This run uses the IHP SG13G2 PDK with a modified .lib file. The gates' delay, capacitance and power values were changed, so the results differ from those of the original IHP SG13G2. The other PDK files (.lef, .gds, wire RC) are unchanged.

$ cat config.mk
export PLATFORM = ihp-sg13g2
export DESIGN_NAME = codificador_prioridad
export DESIGN_NICKNAME = d
export VERILOG_FILES = /design/src/rtl/codificador_pkg.sv /design/src/rtl/buscador_prioridad.sv /design/src/rtl/decodificador.sv /design/src/rtl/codificador_prioridad.sv
export SDC_FILE = /design/constraint.sdc
export NUM_CORES = 1
export LEC_CHECK = 0
export BUFFER_PORTS_ARGS = -buffer_cell sg13g2_buf_4
export CORE_AREA = 18 18 81 84
export CTS_BUF_LIST = sg13g2_buf_16
export DETAILED_ROUTE_END_ITERATION = 10
export DIE_AREA = 0 0 99 102
export HOLD_SLACK_MARGIN = 0.06
export LIB_FILES = /design/modified/sg13g2_stdcell_typ_1p20V_25C.lib
export PLACE_DENSITY = 0.68
export SETUP_SLACK_MARGIN = 0.5
export SYNTH_ARGS = -nofsm -noshare
export SYNTH_HDL_FRONTEND = slang
export SYNTH_SLANG_ARGS = --single-unit
$ cat constraint.sdc
create_clock -name clk -period 1.7 [get_ports clk]
set_input_delay 0.085 -clock clk [delete_from_list [all_inputs] [get_ports clk]]
set_output_delay 0.085 -clock clk [all_outputs]
set_load 0.01 [all_outputs]
$ cat src/rtl/codificador_pkg.sv
// Shared constants and state encoding for the priority encoder slice.
package codificador_pkg;
  localparam int N = 8;
  localparam int W = 3;

  typedef enum logic {IDLE, OFFER} state_t;
endpackage

$ cat src/rtl/buscador_prioridad.sv
// Upward wrap-around search: first set bit of vector at or above start, wrapping 7->0.
module buscador_prioridad
  import codificador_pkg::*;
(
  input  logic [N-1:0] vector,
  input  logic [W-1:0] start,
  output logic [W-1:0] index,
  output logic         found
);

  logic [2*N-1:0] w_dbl;
  logic [N-1:0]   w_rot;
  logic [W-1:0]   w_off;

  // Rotating right by start turns the wrap search into a plain lowest-bit search.
  assign w_dbl = {vector, vector} >> start;
  assign w_rot = w_dbl[N-1:0];

  always_comb begin
    w_off = '0;
    for (int i = N - 1; i >= 0; i--) begin
      if (w_rot[i]) w_off = W'(i);
    end
  end

  assign found = |vector;
  assign index = start + w_off;

endmodule

$ cat src/rtl/decodificador.sv
// 3-to-8 decoder with enable; the encoder uses it to build the acceptance mask.
module decodificador
  import codificador_pkg::*;
(
  input  logic [W-1:0] i_a,
  input  logic         i_en,
  output logic [N-1:0] o_y
);

  always_comb begin
    o_y = '0;
    if (i_en) o_y[i_a] = 1'b1;
  end

endmodule

$ cat src/rtl/codificador_prioridad.sv
// 8-to-3 priority encoder with pending-request register, handshake and fixed/round-robin selection.
module codificador_prioridad
  import codificador_pkg::*;
#(
  parameter int RR = 0
)(
  input  logic         clk,
  input  logic         rst_n,
  input  logic [N-1:0] req,
  input  logic         clr,
  input  logic         ready,
  output logic [W-1:0] a,
  output logic         valid,
  output logic [N-1:0] pend,
  output logic         ovf
);

  state_t       r_state, w_state_next;
  logic [W-1:0] r_a, w_a_next;
  logic [W-1:0] r_last;
  logic [N-1:0] r_pend;
  logic         r_ovf;

  logic         w_acc;
  logic [N-1:0] w_acc_mask;
  logic [N-1:0] w_pend_next;
  logic [W-1:0] w_last_eff;
  logic [W-1:0] w_start;
  logic [W-1:0] w_sel;
  logic         w_found;

  assign w_acc = (r_state == OFFER) && ready;

  decodificador u_dec (
    .i_a  (r_a),
    .i_en (w_acc),
    .o_y  (w_acc_mask)
  );

  assign w_pend_next = (r_pend & ~w_acc_mask) | req;

  // An index accepted this cycle already counts as last_accepted for the next search.
  assign w_last_eff = w_acc ? r_a : r_last;
  assign w_start    = (RR != 0) ? w_last_eff + W'(1) : '0;

  buscador_prioridad u_bus (
    .vector (w_pend_next),
    .start  (w_start),
    .index  (w_sel),
    .found  (w_found)
  );

  always_comb begin
    w_state_next = r_state;
    w_a_next     = r_a;
    case (r_state)
      IDLE: begin
        if (w_found) begin
          w_state_next = OFFER;
          w_a_next     = w_sel;
        end
      end
      OFFER: begin
        if (ready) begin
          if (w_found) w_a_next = w_sel;
          else         w_state_next = IDLE;
        end
      end
      default: w_state_next = IDLE;
    endcase
  end

  always_ff @(posedge clk) begin
    if (!rst_n) begin
      r_state <= IDLE;
      r_a     <= '0;
      r_pend  <= '0;
      r_ovf   <= 1'b0;
      r_last  <= W'(N - 1);
    end else if (clr) begin
      r_state <= IDLE;
      r_pend  <= '0;
      r_ovf   <= 1'b0;
    end else begin
      r_state <= w_state_next;
      r_a     <= w_a_next;
      r_pend  <= w_pend_next;
      if (w_acc) r_last <= r_a;
      if (|(req & r_pend & ~w_acc_mask)) r_ovf <= 1'b1;
    end
  end

  assign a     = r_a;
  assign valid = (r_state == OFFER);
  assign pend  = r_pend;
  assign ovf   = r_ovf;

endmodule

$ cat ihp-sg13g2_excerpts/config.mk
# Excerpt of ihp-sg13g2/config.mk
# A value set with ?= is a default, which the design's own settings replace.
export DONT_USE_CELLS += \
sg13g2_lgcp_1 \
sg13g2_sighold \
sg13g2_slgcp_1 \
sg13g2_dfrbp_2
export IO_PLACER_V ?= Metal2
export IO_PLACER_H ?= Metal3
export CORE_MARGIN ?= 17.5
export PLACE_DENSITY ?= 0.65
export MIN_ROUTING_LAYER    ?= Metal2
export MAX_ROUTING_LAYER    ?= Metal5
$ cat ihp-sg13g2_excerpts/tech.lef
# Excerpt of ihp-sg13g2/lef/sg13g2_tech.lef
LAYER Metal1
  TYPE ROUTING ;
  DIRECTION HORIZONTAL ;
  PITCH 0.42 ;
  WIDTH 0.16 ;
END Metal1
LAYER Metal2
  TYPE ROUTING ;
  DIRECTION VERTICAL ;
  PITCH 0.48 ;
  WIDTH 0.20 ;
END Metal2
LAYER Metal3
  TYPE ROUTING ;
  DIRECTION HORIZONTAL ;
  PITCH 0.42 ;
  WIDTH 0.20 ;
END Metal3
LAYER Metal4
  TYPE ROUTING ;
  DIRECTION VERTICAL ;
  PITCH 0.48 ;
  WIDTH 0.20 ;
END Metal4
LAYER Metal5
  TYPE ROUTING ;
  DIRECTION HORIZONTAL ;
  PITCH 0.42 ;
  WIDTH 0.20 ;
END Metal5
# Excerpt of ihp-sg13g2/lef/sg13g2_stdcell.lef
SITE CoreSite
  CLASS CORE ;
  SIZE 0.48 BY 3.78 ;
END CoreSite
$ cat ihp-sg13g2_excerpts/setRC.tcl
# Excerpt of ihp-sg13g2/setRC.tcl
# Resistance in kohm and capacitance in pF, per um of wire. Final timing uses extracted values instead.
set_layer_rc -layer Metal2 -resistance 2.53519E-03 -capacitance 1.69121E-04
set_layer_rc -layer Metal3 -resistance 1.54329E-03 -capacitance 1.82832E-04
set_layer_rc -layer Metal4 -resistance 6.31424E-04 -capacitance 1.66454E-04
set_layer_rc -layer Metal5 -resistance 6.84051E-04 -capacitance 8.57431E-05
set_wire_rc -signal -resistance 2.07259E-03 -capacitance 1.73072E-04
set_wire_rc -clock -resistance 2.48603E-03 -capacitance 1.44812E-04
$ cat ihp-sg13g2_excerpts/modified/cells.lib
/* Modified .lib (not the original IHP SG13G2 values) */
/* An excerpt, not the whole library; the values are the modified ones that the flow read. It holds,
   for a selection of cell families, the type with the most total area after synthesis of run 1. It
   also covers part of the worst setup path after layout of run 1. Delay tables are given for some
   arcs of that path, cut to the rows and columns near its slews and loads. Of an arc's conditions,
   only those that set its delay on the path are kept. The other tables are samples, cut to their
   first index points. Everything else is left out. */
/* /design/modified/sg13g2_stdcell_typ_1p20V_25C.lib (modified) */
library (sg13g2_stdcell_typ_1p20V_25C) {
  delay_model : table_lookup;
  capacitive_load_unit (1,pf);
  leakage_power_unit : "1pW";
  time_unit : "1ns";
  voltage_unit : "1V";
  input_threshold_pct_fall : 50;
  input_threshold_pct_rise : 50;
  nom_voltage : 1.2;
  output_threshold_pct_fall : 50;
  output_threshold_pct_rise : 50;
  slew_lower_threshold_pct_fall : 20;
  slew_lower_threshold_pct_rise : 20;
  slew_upper_threshold_pct_fall : 80;
  slew_upper_threshold_pct_rise : 80;
  power_lut_template (POWER_7x7ds1) {
    variable_1 : input_transition_time;
    variable_2 : total_output_net_capacitance;
  }
  lu_table_template (TIMING_DELAY_7x7ds1) {
    variable_1 : input_net_transition;
    variable_2 : total_output_net_capacitance;
  }
  power_lut_template (passive_POWER_7x1ds1) {
    variable_1 : input_transition_time;
  }
  cell (sg13g2_a21oi_1) {
    area : 9.072;
    cell_leakage_power : 74.41;
    pin (Y) {
      direction : "output";
      function : "!((A1*A2)+B1)";
      timing () {
        related_pin : "A1";
        timing_sense : negative_unate;
        timing_type : combinational;
        cell_rise (TIMING_DELAY_7x7ds1) {
          index_1 ("0.0186, 0.0966");
          index_2 ("0.001, 0.0234, 0.039");
          values ( \
            "0.0600451, 0.22874, 0.343982", \
            "0.0929892, 0.270287, 0.386072" \
          );
        }
      }
      internal_power () {
        related_pin : "B1";
        rise_power (POWER_7x7ds1) {
          index_1 ("0.0186, 0.0966");
          index_2 ("0.001, 0.0234, 0.039");
          values ( \
            "0.00306464, 0.00367611, 0.0036197", \
            "0.00298341, 0.00333601, 0.00340165" \
          );
        }
      }
    }
    pin (A1) {
      direction : "input";
      capacitance : 0.00232072;
    }
    pin (A2) {
      direction : "input";
      capacitance : 0.00234811;
    }
    pin (B1) {
      direction : "input";
      capacitance : 0.00221628;
    }
  }
  cell (sg13g2_and3_1) {
    area : 12.7008;
    cell_leakage_power : 101.197;
    pin (X) {
      direction : "output";
      function : "(A*B*C)";
      timing () {
        related_pin : "A";
        timing_sense : positive_unate;
        timing_type : combinational;
        cell_rise (TIMING_DELAY_7x7ds1) {
          index_1 ("0.0186, 0.0966");
          index_2 ("0.001, 0.0234");
          values ( \
            "0.116871, 0.21516", \
            "0.15821, 0.257163" \
          );
        }
      }
    }
    pin (A) {
      direction : "input";
      capacitance : 0.0019525;
    }
    pin (B) {
      direction : "input";
      capacitance : 0.0019361;
    }
    pin (C) {
      direction : "input";
      capacitance : 0.00194231;
    }
  }
  cell (sg13g2_dfrbpq_1) {
    area : 48.9888;
    cell_leakage_power : 515.621;
    pin (Q) {
      direction : "output";
      function : "IQ";
    }
    pin (CLK) {
      direction : "input";
      capacitance : 0.00232653;
      internal_power () {
        rise_power (passive_POWER_7x1ds1) {
          index_1 ("0.0186, 0.0966, 0.174");
          values ( \
            "0.0111573, 0.0107671, 0.0107938" \
          );
        }
      }
    }
    pin (D) {
      direction : "input";
      capacitance : 0.00119248;
    }
    pin (RESET_B) {
      direction : "input";
      capacitance : 0.00427279;
    }
    ff (IQ,IQN) {
      clear : "RESET_B'";
      clocked_on : "CLK";
      next_state : "D";
    }
  }
  cell (sg13g2_dfrbpq_2) {
    area : 50.8032;
    pin (Q) {
      direction : "output";
      function : "IQ";
      timing () {
        related_pin : "CLK";
        timing_sense : non_unate;
        timing_type : rising_edge;
        cell_fall (TIMING_DELAY_7x7ds1) {
          index_1 ("0.0186, 0.0966");
          index_2 ("0.001, 0.0468");
          values ( \
            "0.243522, 0.334587", \
            "0.298385, 0.389344" \
          );
        }
      }
    }
    pin (CLK) {
      direction : "input";
      capacitance : 0.00233441;
    }
    pin (D) {
      direction : "input";
      capacitance : 0.00119556;
    }
    pin (RESET_B) {
      direction : "input";
      capacitance : 0.0043098;
    }
    ff (IQ,IQN) {
      clear : "RESET_B'";
      clocked_on : "CLK";
      next_state : "D";
    }
  }
  cell (sg13g2_inv_1) {
    area : 5.4432;
    cell_leakage_power : 69.9336;
    pin (Y) {
      direction : "output";
      function : "!(A)";
      timing () {
        related_pin : "A";
        timing_sense : negative_unate;
        timing_type : combinational;
        cell_rise (TIMING_DELAY_7x7ds1) {
          index_1 ("0.0186, 0.0966");
          index_2 ("0.001, 0.0234, 0.039");
          values ( \
            "0.0298188, 0.123101, 0.185799", \
            "0.0577584, 0.1847, 0.249896" \
          );
        }
      }
    }
    pin (A) {
      direction : "input";
      capacitance : 0.00226529;
    }
  }
  cell (sg13g2_mux2_1) {
    area : 18.144;
    cell_leakage_power : 256.193;
    pin (X) {
      direction : "output";
      function : "(!S*A0)+(S*A1)";
      timing () {
        related_pin : "S";
        timing_sense : negative_unate;
        timing_type : combinational;
        when : "(A0 * !A1)";
        cell_fall (TIMING_DELAY_7x7ds1) {
          index_1 ("0.0186, 0.0966, 0.174");
          index_2 ("0.001, 0.0234, 0.039");
          values ( \
            "0.181575, 0.268136, 0.315462", \
            "0.22531, 0.311776, 0.359262", \
            "0.253178, 0.33949, 0.387172" \
          );
        }
      }
    }
    pin (A0) {
      direction : "input";
      capacitance : 0.00211322;
    }
    pin (A1) {
      direction : "input";
      capacitance : 0.0021923;
    }
    pin (S) {
      direction : "input";
      capacitance : 0.00383824;
    }
  }
  cell (sg13g2_nand2b_1) {
    area : 9.072;
    cell_leakage_power : 81.0293;
    pin (Y) {
      direction : "output";
      function : "!(!A_N*B)";
    }
    pin (A_N) {
      direction : "input";
      capacitance : 0.00233187;
    }
    pin (B) {
      direction : "input";
      capacitance : 0.00314638;
    }
  }
  cell (sg13g2_nand3_1) {
    area : 9.072;
    pin (Y) {
      direction : "output";
      function : "!(A*B*C)";
      timing () {
        related_pin : "A";
        timing_sense : negative_unate;
        timing_type : combinational;
        cell_fall (TIMING_DELAY_7x7ds1) {
          index_1 ("0.0966, 0.174, 0.3294");
          index_2 ("0.001, 0.0234");
          values ( \
            "0.0631727, 0.197544", \
            "0.0779262, 0.229619", \
            "0.0984129, 0.283198" \
          );
        }
      }
    }
    pin (A) {
      direction : "input";
      capacitance : 0.00299496;
    }
    pin (B) {
      direction : "input";
      capacitance : 0.00312987;
    }
    pin (C) {
      direction : "input";
      capacitance : 0.00309834;
    }
  }
  cell (sg13g2_nor2_1) {
    area : 7.2576;
    cell_leakage_power : 99.5082;
    pin (Y) {
      direction : "output";
      function : "!(A+B)";
    }
    pin (A) {
      direction : "input";
      capacitance : 0.00352719;
    }
    pin (B) {
      direction : "input";
      capacitance : 0.00338611;
    }
  }
  cell (sg13g2_nor4_2) {
    area : 21.7728;
    pin (Y) {
      direction : "output";
      function : "!(A+B+C+D)";
      timing () {
        related_pin : "A";
        timing_sense : negative_unate;
        timing_type : combinational;
        cell_rise (TIMING_DELAY_7x7ds1) {
          index_1 ("0.0966, 0.174");
          index_2 ("0.001, 0.0468");
          values ( \
            "0.179025, 0.539877", \
            "0.200841, 0.565467" \
          );
        }
      }
    }
    pin (A) {
      direction : "input";
      capacitance : 0.0066803;
    }
    pin (B) {
      direction : "input";
      capacitance : 0.00663191;
    }
    pin (C) {
      direction : "input";
      capacitance : 0.00657959;
    }
    pin (D) {
      direction : "input";
      capacitance : 0.00641941;
    }
  }
  cell (sg13g2_o21ai_1) {
    area : 9.072;
    cell_leakage_power : 92.4472;
    pin (Y) {
      direction : "output";
      function : "!((A1+A2)*B1)";
      timing () {
        related_pin : "A2";
        timing_sense : negative_unate;
        timing_type : combinational;
        cell_rise (TIMING_DELAY_7x7ds1) {
          index_1 ("0.0966, 0.174, 0.3294, 0.6408");
          index_2 ("0.001, 0.0234");
          values ( \
            "0.0870184, 0.249472", \
            "0.107457, 0.283927", \
            "0.136943, 0.347977", \
            "0.180461, 0.450239" \
          );
        }
      }
      internal_power () {
        related_pin : "B1";
        rise_power (POWER_7x7ds1) {
          index_1 ("0.0186, 0.0966, 0.174");
          index_2 ("0.001, 0.0234, 0.039");
          values ( \
            "0.00239933, 0.00312693, 0.00311613", \
            "0.00218205, 0.00279254, 0.00284775", \
            "0.00239212, 0.0025876, 0.00278078" \
          );
        }
      }
    }
    pin (A1) {
      direction : "input";
      capacitance : 0.0028321;
    }
    pin (A2) {
      direction : "input";
      capacitance : 0.0028061;
    }
    pin (B1) {
      direction : "input";
      capacitance : 0.00269609;
    }
  }
  cell (sg13g2_or2_1) {
    area : 9.072;
    cell_leakage_power : 101.108;
    pin (X) {
      direction : "output";
      function : "(A+B)";
    }
    pin (A) {
      direction : "input";
      capacitance : 0.00259219;
    }
    pin (B) {
      direction : "input";
      capacitance : 0.00241198;
    }
  }
  cell (sg13g2_or2_2) {
    area : 10.8864;
    pin (X) {
      direction : "output";
      function : "(A+B)";
      timing () {
        related_pin : "B";
        timing_sense : positive_unate;
        timing_type : combinational;
        cell_rise (TIMING_DELAY_7x7ds1) {
          index_1 ("0.174, 0.3294, 0.6408");
          index_2 ("0.001, 0.0468, 0.078");
          values ( \
            "0.131038, 0.206766, 0.251176", \
            "0.169471, 0.249773, 0.293926", \
            "0.224216, 0.314391, 0.358107" \
          );
        }
      }
    }
    pin (A) {
      direction : "input";
      capacitance : 0.00257889;
    }
    pin (B) {
      direction : "input";
      capacitance : 0.00239781;
    }
  }
  cell (sg13g2_tiehi) {
    area : 7.2576;
    cell_leakage_power : 73.1633;
    pin (L_HI) {
      direction : "output";
      function : "1";
    }
  }
}
The following results are with the modified .lib, not the original.
* Word level (Yosys, flattened, before mapping)
Cells that the tools add are included.
** Cells by class
- Add/subtract/negate cells :: 0
- Multipliers :: 0
- Div/mod/pow operators :: 0
- Magnitude comparators :: 2
- Equality and inequality tests :: 1
- Shift-type cells :: 0
- Multiplexer cells :: 17
- Bitwise gates (word level) :: 8
- Reductions and logical operators :: 6
** Operator list (count)
- $mux 3 :: 10
- $and 8x8->8 :: 3
- $reduce_or 8->1 :: 2
- $mux 8 :: 1
- $not 8->8 :: 1
- $or 8x8->8 :: 1
- $pmux 3 s2 :: 1
- $lt 3x4->1 const B :: 1
- $demux 1 s3 :: 1
- $ge 3x1->1 const B :: 1
- $mux 1 :: 3
- $not 1->1 :: 3
- $logic_and 1x1->1 :: 2
- $ne 2x2->1 const B :: 1
- $pmux 1 s2 :: 1
- $reduce_and 2->1 :: 1
- $reduce_or 2->1 :: 1
** Storage, ports and cells
- Register bits after elaboration :: 13
- Latch bits :: 0
- Memory bits (writable) :: 0
- Bits in read-only memories :: 0
- Input port bits :: 12
- Output and inout port bits :: 13
- Logic and storage cells :: 38
- Memories :: 0

* Depth between registers and ports, before layout
Gate-level depths: netlist of run 1.
- Word-level depth :: 19
- Gate-level depth with buffers :: 6
- Gate-level depth less buffers :: 6

* Hierarchy
A second synthesis of run 1 with hierarchy kept.
** Second synthesis, totals
- Cell total of the unflattened synthesis :: 189
- Area total of the unflattened synthesis :: 2550.9 µm²
** By module, submodules not included
- buscador_prioridad :: times used 1, cells each 116, area an instance 1324.4 µm², sequential area each 0.0 µm²
- codificador_prioridad :: times used 1, cells each 60, area an instance 1106.7 µm², sequential area each 636.9 µm²
- decodificador :: times used 1, cells each 13, area an instance 119.8 µm², sequential area each 0.0 µm²

* Worst setup path before layout of run 1
Ideal clock, no wire load.
- Path type :: reg-to-reg
- From :: register r_state (netlist: valid)
- To :: register r_a[0] (netlist: a[0])
- Library setup time :: 183 ps
- Data arrival time :: 1349 ps
- Required time :: 1517 ps
- Slack :: 168 ps
- Stages on the path, launching flop included :: 7
- Path buffers :: 0
- Clock period less this slack :: 1532 ps
- Cells stage by stage :: dfrbpq_1 > nand3_1 > o21ai_1 > nand3_1 > nor4_2 > or2_2 > mux2_1
** On the way
- Longest elaborated chain between the ends :: 16
- Elaborated cells on any way between the ends :: 20
- Classes of those cells :: eq/ne: 1; mux: 12; bitwise: 4; reduce/logical: 3
** Ends and longest elaborated chain
- start: declaration :: RTL line codificador_prioridad.sv:18 : state_t r_state, w_state_next;
- start signal: assignment :: RTL line codificador_prioridad.sv:85 : r_state <= w_state_next;
- $logic_and 1x1->1 :: RTL line codificador_prioridad.sv:32 : assign w_acc = (r_state == OFFER) && ready;
- $mux 8 :: RTL line decodificador.sv:12 : if (i_en) o_y[i_a] = 1'b1;
- $not 8->8 :: RTL line codificador_prioridad.sv:40 : assign w_pend_next = (r_pend & ~w_acc_mask) | req;
- $and 8x8->8 :: RTL line codificador_prioridad.sv:40
- $or 8x8->8 :: RTL line codificador_prioridad.sv:40
- $mux 3 (8 in series) :: RTL line buscador_prioridad.sv:22 : if (w_rot[i]) w_off = W'(i);
- $mux 3 :: RTL line codificador_prioridad.sv:58, codificador_prioridad.sv:65
- $mux 3 :: RTL line codificador_prioridad.sv:64 : if (ready) begin
- $pmux 3 s2 :: RTL line codificador_prioridad.sv:56 : case (r_state)
- end signal: assignment :: RTL line codificador_prioridad.sv:86 : r_a <= w_a_next;
- end: declaration :: RTL line codificador_prioridad.sv:19 : logic [W-1:0] r_a, w_a_next;
Several ways; a longest one is shown, not always the timed one. The select of a mux whose other input is x is not followed.
A chain may end at the register's enable or synchronous reset.

* Worst setup path after layout of run 1
- From :: register r_a[1] (netlist: a[1])
- To :: register r_a[0] (netlist: a[0])
** On the way
- Longest elaborated chain between the ends :: 19
- Elaborated cells on any way between the ends :: 21
- Classes of those cells :: order compare: 2; mux: 14; bitwise: 3; reduce/logical: 2
** Ends and longest elaborated chain (RTL line)
- $lt 3x4->1 (not written as such) or $ge 3x1->1 (tied branches) :: decodificador.sv:12
- $logic_and 1x1->1 (not written as such) :: decodificador.sv:12
- $mux 1 (not written as such) :: decodificador.sv:12
- $demux 1 s3 (*) :: decodificador.sv:12
- $mux 8 (*) :: decodificador.sv:12
- $not 8->8 (*) :: codificador_prioridad.sv:40
- $and 8x8->8 (*) :: codificador_prioridad.sv:40
- $or 8x8->8 (*) :: codificador_prioridad.sv:40
- $mux 3 (8 in series) :: buscador_prioridad.sv:22
- $mux 3 (*) :: codificador_prioridad.sv:58, codificador_prioridad.sv:65
- $mux 3 :: codificador_prioridad.sv:64
- $pmux 3 s2 (*) :: codificador_prioridad.sv:56
Every way passes the cells marked *; elsewhere a longest branch is shown, timed or not. The select of a mux whose other input is x is not followed.

* The excerpt's cells in the synthesized netlist of run 1
** Cells by type
- dfrbpq_1 :: count 13, area of all instances 636.9 µm²
- o21ai_1 :: count 14, area of all instances 127.0 µm²
- a21oi_1 :: count 12, area of all instances 108.9 µm²
- nor2_1 :: count 8, area of all instances 58.1 µm²
- nand2b_1 :: count 5, area of all instances 45.4 µm²
- nand3_1 :: count 5, area of all instances 45.4 µm²
- inv_1 :: count 8, area of all instances 43.5 µm²
- or2_1 :: count 4, area of all instances 36.3 µm²
- and3_1 :: count 2, area of all instances 25.4 µm²
- nor4_2 :: count 1, area of all instances 21.8 µm²
- or2_2 :: count 2, area of all instances 21.8 µm²
- mux2_1 :: count 1, area of all instances 18.1 µm²
- tiehi :: count 1, area of all instances 7.3 µm²
- other types (9) :: count 17, area of all instances 172.4 µm²
- all cells :: count 93, area of all instances 1368.1 µm²

* Slew, load and delay along the final worst setup path of run 1
With extracted wires. A load is pins plus wire; the timer also models wire resistance, so a delay can differ from the table's value at that load.
** Launch
- Path type :: reg-to-reg
- Launch clock arrival :: 0.1776 ns
** Arc by arc
- dfrbpq_2 :: timing arc CLK to Q, edge in and out rise to fall, wire delay to the input 0.0000 ns, input transition 0.0308 ns, fanout 3, output load 0.0119 pF, arc delay 0.2737 ns, output arrival 0.4513 ns
- nand3b_1 :: timing arc A_N to Y, edge in and out fall to fall, wire delay to the input 0.0002 ns, input transition 0.0461 ns, fanout 5, output load 0.0250 pF, arc delay 0.2136 ns, output arrival 0.6651 ns
- o21ai_1 :: timing arc A2 to Y, edge in and out fall to rise, wire delay to the input 0.0002 ns, input transition 0.2046 ns, fanout 2, output load 0.0130 pF, arc delay 0.2116 ns, output arrival 0.8769 ns
- nand3_1 :: timing arc A to Y, edge in and out rise to fall, wire delay to the input 0.0002 ns, input transition 0.1770 ns, fanout 2, output load 0.0142 pF, arc delay 0.1681 ns, output arrival 1.0451 ns
- nor4_2 :: timing arc A to Y, edge in and out fall to rise, wire delay to the input 0.0003 ns, input transition 0.1430 ns, fanout 2, output load 0.0088 pF, arc delay 0.2537 ns, output arrival 1.2991 ns
- or2_2 :: timing arc B to X, edge in and out rise to rise, wire delay to the input 0.0001 ns, input transition 0.1945 ns, fanout 3, output load 0.0122 pF, arc delay 0.1548 ns, output arrival 1.4540 ns
- mux2_1 :: timing arc S to X, edge in and out rise to fall, wire delay to the input 0.0001 ns, input transition 0.0447 ns, fanout 1, output load 0.0015 pF, arc delay 0.1981 ns, output arrival 1.6522 ns
** At the end point
- Data arrival time :: 1.6522 ns
- Required time :: 1.7054 ns
- Slack :: 0.0532 ns

The following results are with the modified .lib, not the original.
==> results of run 1 <==
cells by family (layout without fill, tap and decap cells):
logic type | Yosys count | after routing
compound gates | 27 | 27
other cells | 1 | 13
flops | 13 | 13
simple gates | 43 | 43
buf+inv | 8 | 71
mux | 1 | 1
worst reg2reg max path: cells and delay by family (launching register included):
kind / cells / stage delay [ns]
AO/OA/AOI/OAI: 1 / 0.21
flip-flops: 1 / 0.27
multiplexers: 1 / 0.20
AND/OR/NAND/NOR: 4 / 0.78
metrics by stage:
step	instance area (um^2)	util
6_report	2270	0.567
5_1_grt	2270	0.567
4_1_cts	2190	0.546
3_5_place_dp	1880	0.468
3_3_place_gp	1880	0.468
2_1_floorplan	1460	-
cell usage after synthesis (all sizes together):
cell type  number  area share
o21ai          14       0.093
dfrbpq         13        0.47
a21oi          12       0.080
inv             8       0.032
nor2            8       0.042
nand2           6       0.032
or2             6       0.042
nand2b          5       0.033
nand3           5       0.033
or3             3       0.029
and3            2       0.019
nand3b          2       0.019
nor3            2       0.013
nor4            2       0.024
a221oi          1       0.011
and2            1      0.0066
mux2            1       0.013
nand4           1      0.0080
tiehi           1      0.0053
state kept, by name, summed over array words and instances (netlist names):
| name | cells |
|---|---|
| a | 3 |
| ovf | 1 |
| valid | 1 |
| pend | 8 |
power by group through the flow:
stage / clock network (uW) / registers [uW] / logic, uW
detailed placement: 0 / 452 / 95.2
CTS: 382 / 447 / 111
floorplan: 0 / 453 / 40.5
global route: 396 / 448 / 134
finish: 374 / 447 / 122
global placement: 0 / 452 / 95.1
timing repair:
item                                    4_1_cts  5_1_grt
resized for setup                             8        6
setup buffers                                19        7
endpoints found under the setup margin        5       10
pin swaps                                    11        4
layout make-up:
cell class                 count  area [um^2]
clock buffer                   3          136
clock inverter                 1         5.44
fill                         231         1740
inverter                       8         43.5
multi-input combinational     71          720
sequential                    13          644
tie                           13         94.3
timing repair buffer          59          628
worst max-delay path by stage:
| stage | start | slack (ns) | cells past startpoint | to |
|---|---|---|---|---|
| 2_1_floorplan | a[1] | 0.20 | 6 | a[0] |
| 3_3_place_gp | a[0] | 0.08 | 7 | a[0] |
| 3_5_place_dp | a[0] | 0.07 | 7 | a[0] |
| 4_1_cts | valid | 0.16 | 6 | a[0] |
| 5_1_grt | a[1] | -0.03 | 6 | a[0] |
| 6_report | a[1] | 0.05 | 6 | a[0] |
routing by layer:
layer | vias up | share of wire | wire length (um)
Metal1 | 472 | - | -
Metal2 | 418 | 0.56 | 2120
Metal3 | 67 | 0.35 | 1320
Metal4 | 0 | 0.085 | 320
Metal5 | - | 0 | 0
==> impl_metrics.csv, run 1 <==
group,metric,value,unit
critical_path,r2r-start,"a[1]",
drt,wirelength,3770,um
drt,detail_route.first_pass.iterations,4,
clocking,cts_tree,"done",
place,hpwl,2490,um
final_layout,layout.cells.non_filler,168,
power_and_ir_drop,power.switching,152,uW
place,gp_congestion,0.477,
min_path,hold_path_end,"a[2]",
sta,drv_slew,0,
grt,antenna_found_initial,0,
sta,worst_pin_slew,0.207,ns
die,taps,0,
clocking,cts-root-buf,"buf_16",
drt,viasPerCell,5.70,
grt,grt.busiest_layer,"Metal2",
synth,seq_area_frac_synth,0.466,
final_layout,n_antenna_cell,0,
sta,finalSetupViolCount,0,
synth,yosys_warnings,1,
critical_path,path_buf_inv,0,
die,start_util,0.341,
power_and_ir_drop,intPower,791,uW
power_and_ir_drop,swShare,0.161,
critical_path,r2r_slack,0.05,ns
synth,synth_mux_area_frac,0.0133,
drt,drc,0,
place,portBuffers,24,
grt,grt_pass1_wl,5690,um
synth,avgSynthCellArea,14.7,um^2
critical_path,critical_path_class,"reg -> reg",
critical_path,required,1.71,ns
critical_path,slowest_stage,"dfrbpq_2",
critical_path,critPathMaxFanout,5,
critical_path,crit_chain,"nand3b_1 > o21ai_1 > nand3_1 > nor4_2 > or2_2 > mux2_1",
sta,maxSlewHeadroom,0.918,
die,io_pins,25,
die,core,4010,um^2
grt,gr-usage-all-layers,0.0537,
grt,overflow,0,
sta,hold_viol,0,
power_and_ir_drop,peakVddDrop,11600,uV
synth,syn_inst,93,
drt,ant_nets,0,
critical_path,worst-r2r-cell-count,6,
synth,synth_cell_type_count,22,
place,pre_cts_ws,0.0747,ns
final_layout,syn2layout_area_growth,66.0,%
power_and_ir_drop,p_seq_frac,0.474,
sta,fmax,607,MHz
critical_path,cp-end-kind,"flip-flop",
sta,period_needed,1.65,ns
power_and_ir_drop,power.density,415,nW/um^2
power_and_ir_drop,finalPower,943,uW
critical_path,slowest_delay,0.27,ns
clocking,cts_max_level,1,
final_layout,mostFrequentLayoutCell,"buf_1",
drt,vias,957,
synth,synth-compound-area-share,0.183,
sta,setup-tns-final,0,ns
min_path,hp-start,"rst_n",
final_layout,layout.nets,181,
critical_path,worstSetupStartpointType,"flip-flop",
grt,use_metal3,0.0725,
critical_path,r2r_end,"a[0]",
final_layout,layout_common_cells,"buf_1, buf_4, o21ai_1, tiehi",
sta,drv_fanout,0,
synth,synth_comb_area_leader,"simple AND/OR/NAND/NOR gates",
status,status,"finished clean",
die,dieArea,10100,um^2
power_and_ir_drop,p_leak,0.146,uW
power_and_ir_drop,clock_power_share,0.396,
grt,use_metal2,0.148,
drt,drtIter0Drc,117,
grt,metal4_usage,0.00235,
drt,wl_per_cell,22.4,um
clocking,clock_latency,0.18,ns
sta,hold_ws,0.127,ns
clocking,postCtsHoldBufs,0,
synth,synth-simple-area-share,0.301,
critical_path,cp.arrival,1.65,ns
job,drv_cap,0,
critical_path,cpLargestDelayFamily,"simple AND/OR/NAND/NOR gates",
clocking,cts_sinks,13,
power_and_ir_drop,combinationalPowerShare,0.129,
die,die_h,102,um
grt,grt_max_degree,8,
synth,synth-xor-area-share,0,
clocking,clk_pin_slew,0.03,ns
sta,setup_slack,0.0532,ns
grt,grt_pass1_vias,899,
clocking,cts_buffers,3,
synth,ys_ff_latch,13,
final_layout,drive_above_1_share,0.286,
sta,fin_crit_sh,0.969,
sta,fin_worst_skew,0.000885,ns
min_path,min_path_cells,3,
die,die-width,99,um
clocking,clk_path_buf_depth,2,
place,place_inst,138,
sta,rsz0062_at_grt,"true",
synth,netlist_area,1370,um^2
die,fp-row-count,17,
min_path,hold_path.class,"in -> reg",
Power figures use the tool's default switching activity.
==> run 2, diff against run 1 <==
--- a/config.mk
+++ b/config.mk
@@ -6,13 +6,15 @@
 export NUM_CORES = 1
 export LEC_CHECK = 0
 export BUFFER_PORTS_ARGS = -buffer_cell sg13g2_buf_4
+export CELL_PAD_IN_SITES_DETAIL_PLACEMENT = 0
+export CELL_PAD_IN_SITES_GLOBAL_PLACEMENT = 1
 export CORE_AREA = 18 18 81 84
 export CTS_BUF_LIST = sg13g2_buf_16
 export DETAILED_ROUTE_END_ITERATION = 10
 export DIE_AREA = 0 0 99 102
 export HOLD_SLACK_MARGIN = 0.06
 export LIB_FILES = /design/modified/sg13g2_stdcell_typ_1p20V_25C.lib
-export PLACE_DENSITY = 0.68
+export PLACE_DENSITY = 0.82
 export SETUP_SLACK_MARGIN = 0.5
 export SYNTH_ARGS = -nofsm -noshare
 export SYNTH_HDL_FRONTEND = slang
The following results are with the modified .lib, not the original.
==> impl_metrics.csv, run 2 (same netlist as run 1, synthesis figures left out) <==
group,metric,value,unit
clocking,postCtsHoldBufs,0,
critical_path,cp.arrival,1.64,ns
clocking,cts_tree,"done",
sta,maxSlewHeadroom,0.907,
sta,fin_worst_skew,0.00119,ns
place,portBuffers,24,
sta,rsz0062_at_grt,"true",
place,hpwl,2470,um
drt,detail_route.first_pass.iterations,4,
grt,antenna_found_initial,0,
sta,period_needed,1.63,ns
die,core,4010,um^2
critical_path,critPathMaxFanout,5,
power_and_ir_drop,finalPower,937,uW
sta,fin_crit_sh,0.960,
sta,finalSetupViolCount,0,
die,io_pins,25,
final_layout,layout.cells.non_filler,160,
clocking,cts_sinks,13,
power_and_ir_drop,intPower,790,uW
drt,vias,840,
die,die_h,102,um
critical_path,required,1.70,ns
grt,gr-usage-all-layers,0.0471,
drt,drc,0,
power_and_ir_drop,p_leak,0.153,uW
grt,overflow,0,
critical_path,r2r-start,"a[1]",
final_layout,layout_common_cells,"buf_4, buf_1, o21ai_1, tiehi, a21oi_1",
die,taps,0,
sta,worst_pin_slew,0.233,ns
min_path,hold_path.class,"in -> reg",
sta,fmax,613,MHz
clocking,cts-root-buf,"buf_16",
power_and_ir_drop,swShare,0.157,
status,status,"finished clean",
power_and_ir_drop,power.switching,147,uW
final_layout,mostFrequentLayoutCell,"buf_4",
place,gp_congestion,0.488,
sta,hold_viol,0,
sta,hold_ws,0.132,ns
drt,wl_metal3,1270,um
min_path,hp-start,"rst_n",
job,drv_cap,0,
clocking,clk_path_buf_depth,2,
die,dieArea,10100,um^2
place,place_inst,137,
sta,setup-tns-final,0,ns
drt,wl_metal2,1900,um
clocking,cts_buffers,3,
critical_path,worstSetupStartpointType,"flip-flop",
final_layout,drive_above_1_share,0.313,
sta,drv_fanout,0,
critical_path,r2r_slack,0.07,ns
final_layout,syn2layout_area_growth,61.9,%
drt,drtIter0Drc,69,
sta,drv_slew,0,
grt,grt_pass1_vias,863,
final_layout,largest_register_ffs,8,
critical_path,cp-end-kind,"flip-flop",
drt,maxUsedRoutingLayer,"Metal4",
power_and_ir_drop,p_seq_frac,0.475,
die,die-width,99,um
power_and_ir_drop,peakVddDrop,2240,uV
die,start_util,0.341,
grt,grt_pass1_wl,5260,um
drt,wl_per_cell,20.6,um
place,placed_area,1870,um^2
clocking,cts_max_level,1,
critical_path,critical_path_class,"reg -> reg",
power_and_ir_drop,combinationalPowerShare,0.125,
critical_path,r2r_end,"a[0]",
clocking,clk_pin_slew,0.03,ns
critical_path,worst-r2r-cell-count,6,
final_layout,final_cell_area,2220,um^2
clocking,clock_latency,0.18,ns
grt,grt_max_degree,8,
power_and_ir_drop,clock_power_share,0.399,
final_layout,layout.nets,173,
drt,ant_nets,0,
drt,route.metal4.wl,126,um
min_path,hold_path_end,"a[1]",
die,fp-row-count,17,
power_and_ir_drop,power.density,423,nW/um^2
final_layout,n_antenna_cell,0,
drt,wirelength,3290,um
drt,viasPerCell,5.25,
min_path,min_path_cells,3,
[run 2: worst max-delay path, stage by stage (launching register included)]
cell and delay [ns]:
dfrbpq_2 0.27, nand3b_1 0.23, o21ai_1 0.21, nand3_1 0.14, nor4_2 0.24, or2_2 0.16
mux2_1 0.20
[run 2: area by class of cell]
type,count,area (um^2)
Clock buffer,3,136
Clock inverter,1,5.44
Fill cell,222,1790
Inverter,8,43.5
Multi-Input combinational cell,71,709
Sequential cell,13,644
Tie cell,13,94.3
Timing Repair Buffer,51,582
[run 2: layer usage]
metal   vias to the layer above  GRT usage
Metal5                        -          0
Metal4                        0          0
Metal3                       14     0.0669
Metal2                      372      0.128
Metal1                      454          -
[run 2: metrics by stage]
step | setup slack (ns) | utilization
CTS | 0.112 | 0.536
floorplan | 0.204 | -
global route | -0.0436 | 0.552
finish | 0.0681 | 0.552
global placement | 0.00911 | 0.467
detailed placement | 0.0327 | 0.467
[run 2: what timing repair did]
action | 4_1_cts | 5_1_grt
pin swaps | 11 | 5
gates resized for setup | 0 | 10
setup buffers | 16 | 3
setup endpoints to repair | 6 | 12
hold endpoints to repair | 0 | 0
[run 2: power by group through the flow]
stage	sequential [uW]	clock (uW)	combinational, uW
after global placement	451	0	96.2
after floorplan	453	0	40.5
after CTS	445	379	110
final	446	374	118
after detailed placement	452	0	95.9
after global routing	447	391	128
[run 2: worst max-delay path by stage]
stage,to,cells past startpoint,from,slack [ns]
after global routing,a[0],6,a[1],-0.04
after detailed placement,a[0],6,a[1],0.03
after CTS,a[0],6,a[1],0.11
after floorplan,a[0],6,a[1],0.20
after global placement,a[0],6,a[1],0.009
final,a[0],6,a[1],0.07
==> run 3, diff against run 2 <==
--- a/config.mk
+++ b/config.mk
@@ -15,7 +15,7 @@
 export HOLD_SLACK_MARGIN = 0.06
 export LIB_FILES = /design/modified/sg13g2_stdcell_typ_1p20V_25C.lib
 export PLACE_DENSITY = 0.82
-export SETUP_SLACK_MARGIN = 0.5
+export SETUP_SLACK_MARGIN = 0.15
 export SYNTH_ARGS = -nofsm -noshare
 export SYNTH_HDL_FRONTEND = slang
 export SYNTH_SLANG_ARGS = --single-unit
The following results are with the modified .lib, not the original.
==> impl_metrics.csv, run 3 (same netlist as run 1, synthesis figures left out) <==
group,metric,value,unit
clocking,cts-root-buf,"buf_16",
status,status,"finished clean",
critical_path,slowest_stage,"dfrbpq_2",
sta,drv_fanout,0,
drt,route.metal4.wl,13,um
critical_path,r2r-start,"a[1]",
grt,grt_pass1_vias,807,
die,fp-row-count,17,
drt,wl_per_cell,20.4,um
drt,drtIter0Drc,27,
final_layout,final_cell_area,2130,um^2
critical_path,crit_start,"a[1]",
critical_path,worstSetupStartpointType,"flip-flop",
drt,viasPerCell,5.11,
sta,worst_pin_slew,0.221,ns
drt,wl_metal3,1230,um
power_and_ir_drop,swShare,0.152,
critical_path,critical_path_class,"reg -> reg",
power_and_ir_drop,clock_power_share,0.402,
final_layout,drive_above_1_share,0.252,
final_layout,final_core_util,0.532,
power_and_ir_drop,p_seq_frac,0.483,
final_layout,n_antenna_cell,0,
clocking,clk_pin_slew,0.03,ns
place,gp_congestion,0.477,
critical_path,slowest_delay,0.28,ns
grt,overflow,0,
sta,hold_viol,0,
sta,drv_slew,0,
final_layout,layout.cells.non_filler,155,
grt,antenna_found_initial,0,
power_and_ir_drop,peakVddDrop,1560,uV
final_layout,mostFrequentLayoutCell,"buf_4",
power_and_ir_drop,combinationalPowerShare,0.115,
clocking,cts_max_level,1,
final_layout,syn2layout_area_growth,56.0,%
power_and_ir_drop,power.switching,141,uW
sta,fmax,592,MHz
sta,fin_crit_sh,0.993,
critical_path,cp.arrival,1.69,ns
clocking,cts_sinks,13,
die,dieArea,10100,um^2
place,place_inst,139,
drt,drc,0,
place,placed_area,1880,um^2
clocking,clk_path_buf_depth,2,
critical_path,cp-end-kind,"flip-flop",
final_layout,largest_register_ffs,8,
final_layout,layout_common_cells,"buf_4, buf_1, o21ai_1, tiehi, a21oi_1",
critical_path,worstSetupEndpoint,"a[0]",
critical_path,required,1.70,ns
clocking,cts_buffers,3,
power_and_ir_drop,power.density,433,nW/um^2
critical_path,r2r_end,"a[0]",
critical_path,critPathMaxFanout,4,
critical_path,r2r_slack,0.01,ns
sta,period_needed,1.69,ns
grt,grt_pass1_wl,4920,um
job,drv_cap,0,
final_layout,layout.nets,168,
power_and_ir_drop,intPower,783,uW
power_and_ir_drop,p_leak,0.153,uW
sta,finalSetupViolCount,0,
sta,fin_worst_skew,0.000764,ns
die,die_h,102,um
final_layout,fillers,247,
drt,wl_metal2,1910,um
die,io_pins,25,
min_path,hold_path.class,"in -> reg",
die,start_util,0.341,
drt,ant_nets,0,
clocking,cts_tree,"done",
grt,grt_max_degree,9,
drt,vias,792,
die,core,4010,um^2
drt,wirelength,3160,um
place,portBuffers,24,
sta,maxSlewHeadroom,0.912,
critical_path,crit_chain,"nand3b_1 > buf_4 > o21ai_1 > nand4_1 > nor4_2 > or2_2 > mux2_1",
die,taps,0,
clocking,clock_latency,0.18,ns
sta,rsz0062_at_grt,"true",
grt,gr-usage-all-layers,0.0442,
drt,maxUsedRoutingLayer,"Metal4",
drt,detail_route.first_pass.iterations,4,
die,die-width,99,um
place,hpwl,2500,um
critical_path,worst-r2r-cell-count,7,
-- run 3: worst min-delay path by stage --
| stage | cells after the start | to | from | slack [ns] |
|---|---|---|---|---|
| global route | 3 | a[1] | rst_n | 0.13 |
| floorplan | 2 | a[1] | rst_n | 0.19 |
| global placement | 3 | a[2] | rst_n | 0.31 |
| detailed placement | 3 | a[2] | rst_n | 0.32 |
| finish | 3 | a[1] | rst_n | 0.14 |
| CTS | 3 | a[2] | rst_n | 0.13 |
-- run 3: worst max-delay path: cells and delay by family (launching register included) --
family	cells	cell delay, ns
simple gates	4	0.73
buf+inv	1	0.17
flops	1	0.28
mux	1	0.21
compound gates	1	0.12
-- run 3: what timing repair did --
action,4_1_cts,5_1_grt
pin swaps,4,8
setup endpoints to repair,4,5
setup buffers,4,8
gates cloned,0,0
hold buffers,0,0
resized for setup,4,2
-- run 3: stage by stage --
step	setup TNS [ns]	hold slack, ns	total power (uW)	setup WS [ns]
5_1_grt	-0.391	0.134	958	-0.150
6_report	0	0.136	924	0.0120
3_5_place_dp	-0.00739	0.325	546	-0.00739
2_1_floorplan	0	0.192	492	0.168
4_1_cts	0	0.133	922	0.0405
3_3_place_gp	0	0.313	545	0.0211
-- run 3: power groups by stage --
| stage | clock network, uW | registers (uW) | logic [uW] |
|---|---|---|---|
| 5_1_grt | 392 | 448 | 118 |
| 3_3_place_gp | 0 | 448 | 97.2 |
| 4_1_cts | 375 | 447 | 99.8 |
| 3_5_place_dp | 0 | 449 | 96.6 |
| 6_report | 371 | 447 | 106 |
| 2_1_floorplan | 0 | 451 | 40.6 |
-- run 3: routing by layer --
layer   track usage  up-vias
Metal2        0.123      340
Metal5            0        -
Metal4            0        0
Metal3       0.0602        4
Metal1            -      448
-- run 3: layout make-up --
| class | count | area, um^2 | area share |
|---|---|---|---|
| Sequential cell | 13 | 644 | 0.302 |
| Multi-Input combinational cell | 71 | 686 | 0.321 |
| Tie cell | 13 | 94.3 | 0.0442 |
| Inverter | 8 | 43.5 | 0.0204 |
| Clock inverter | 1 | 5.44 | 0.00255 |
| Clock buffer | 3 | 136 | 0.0638 |
| Timing Repair Buffer | 46 | 524 | 0.246 |
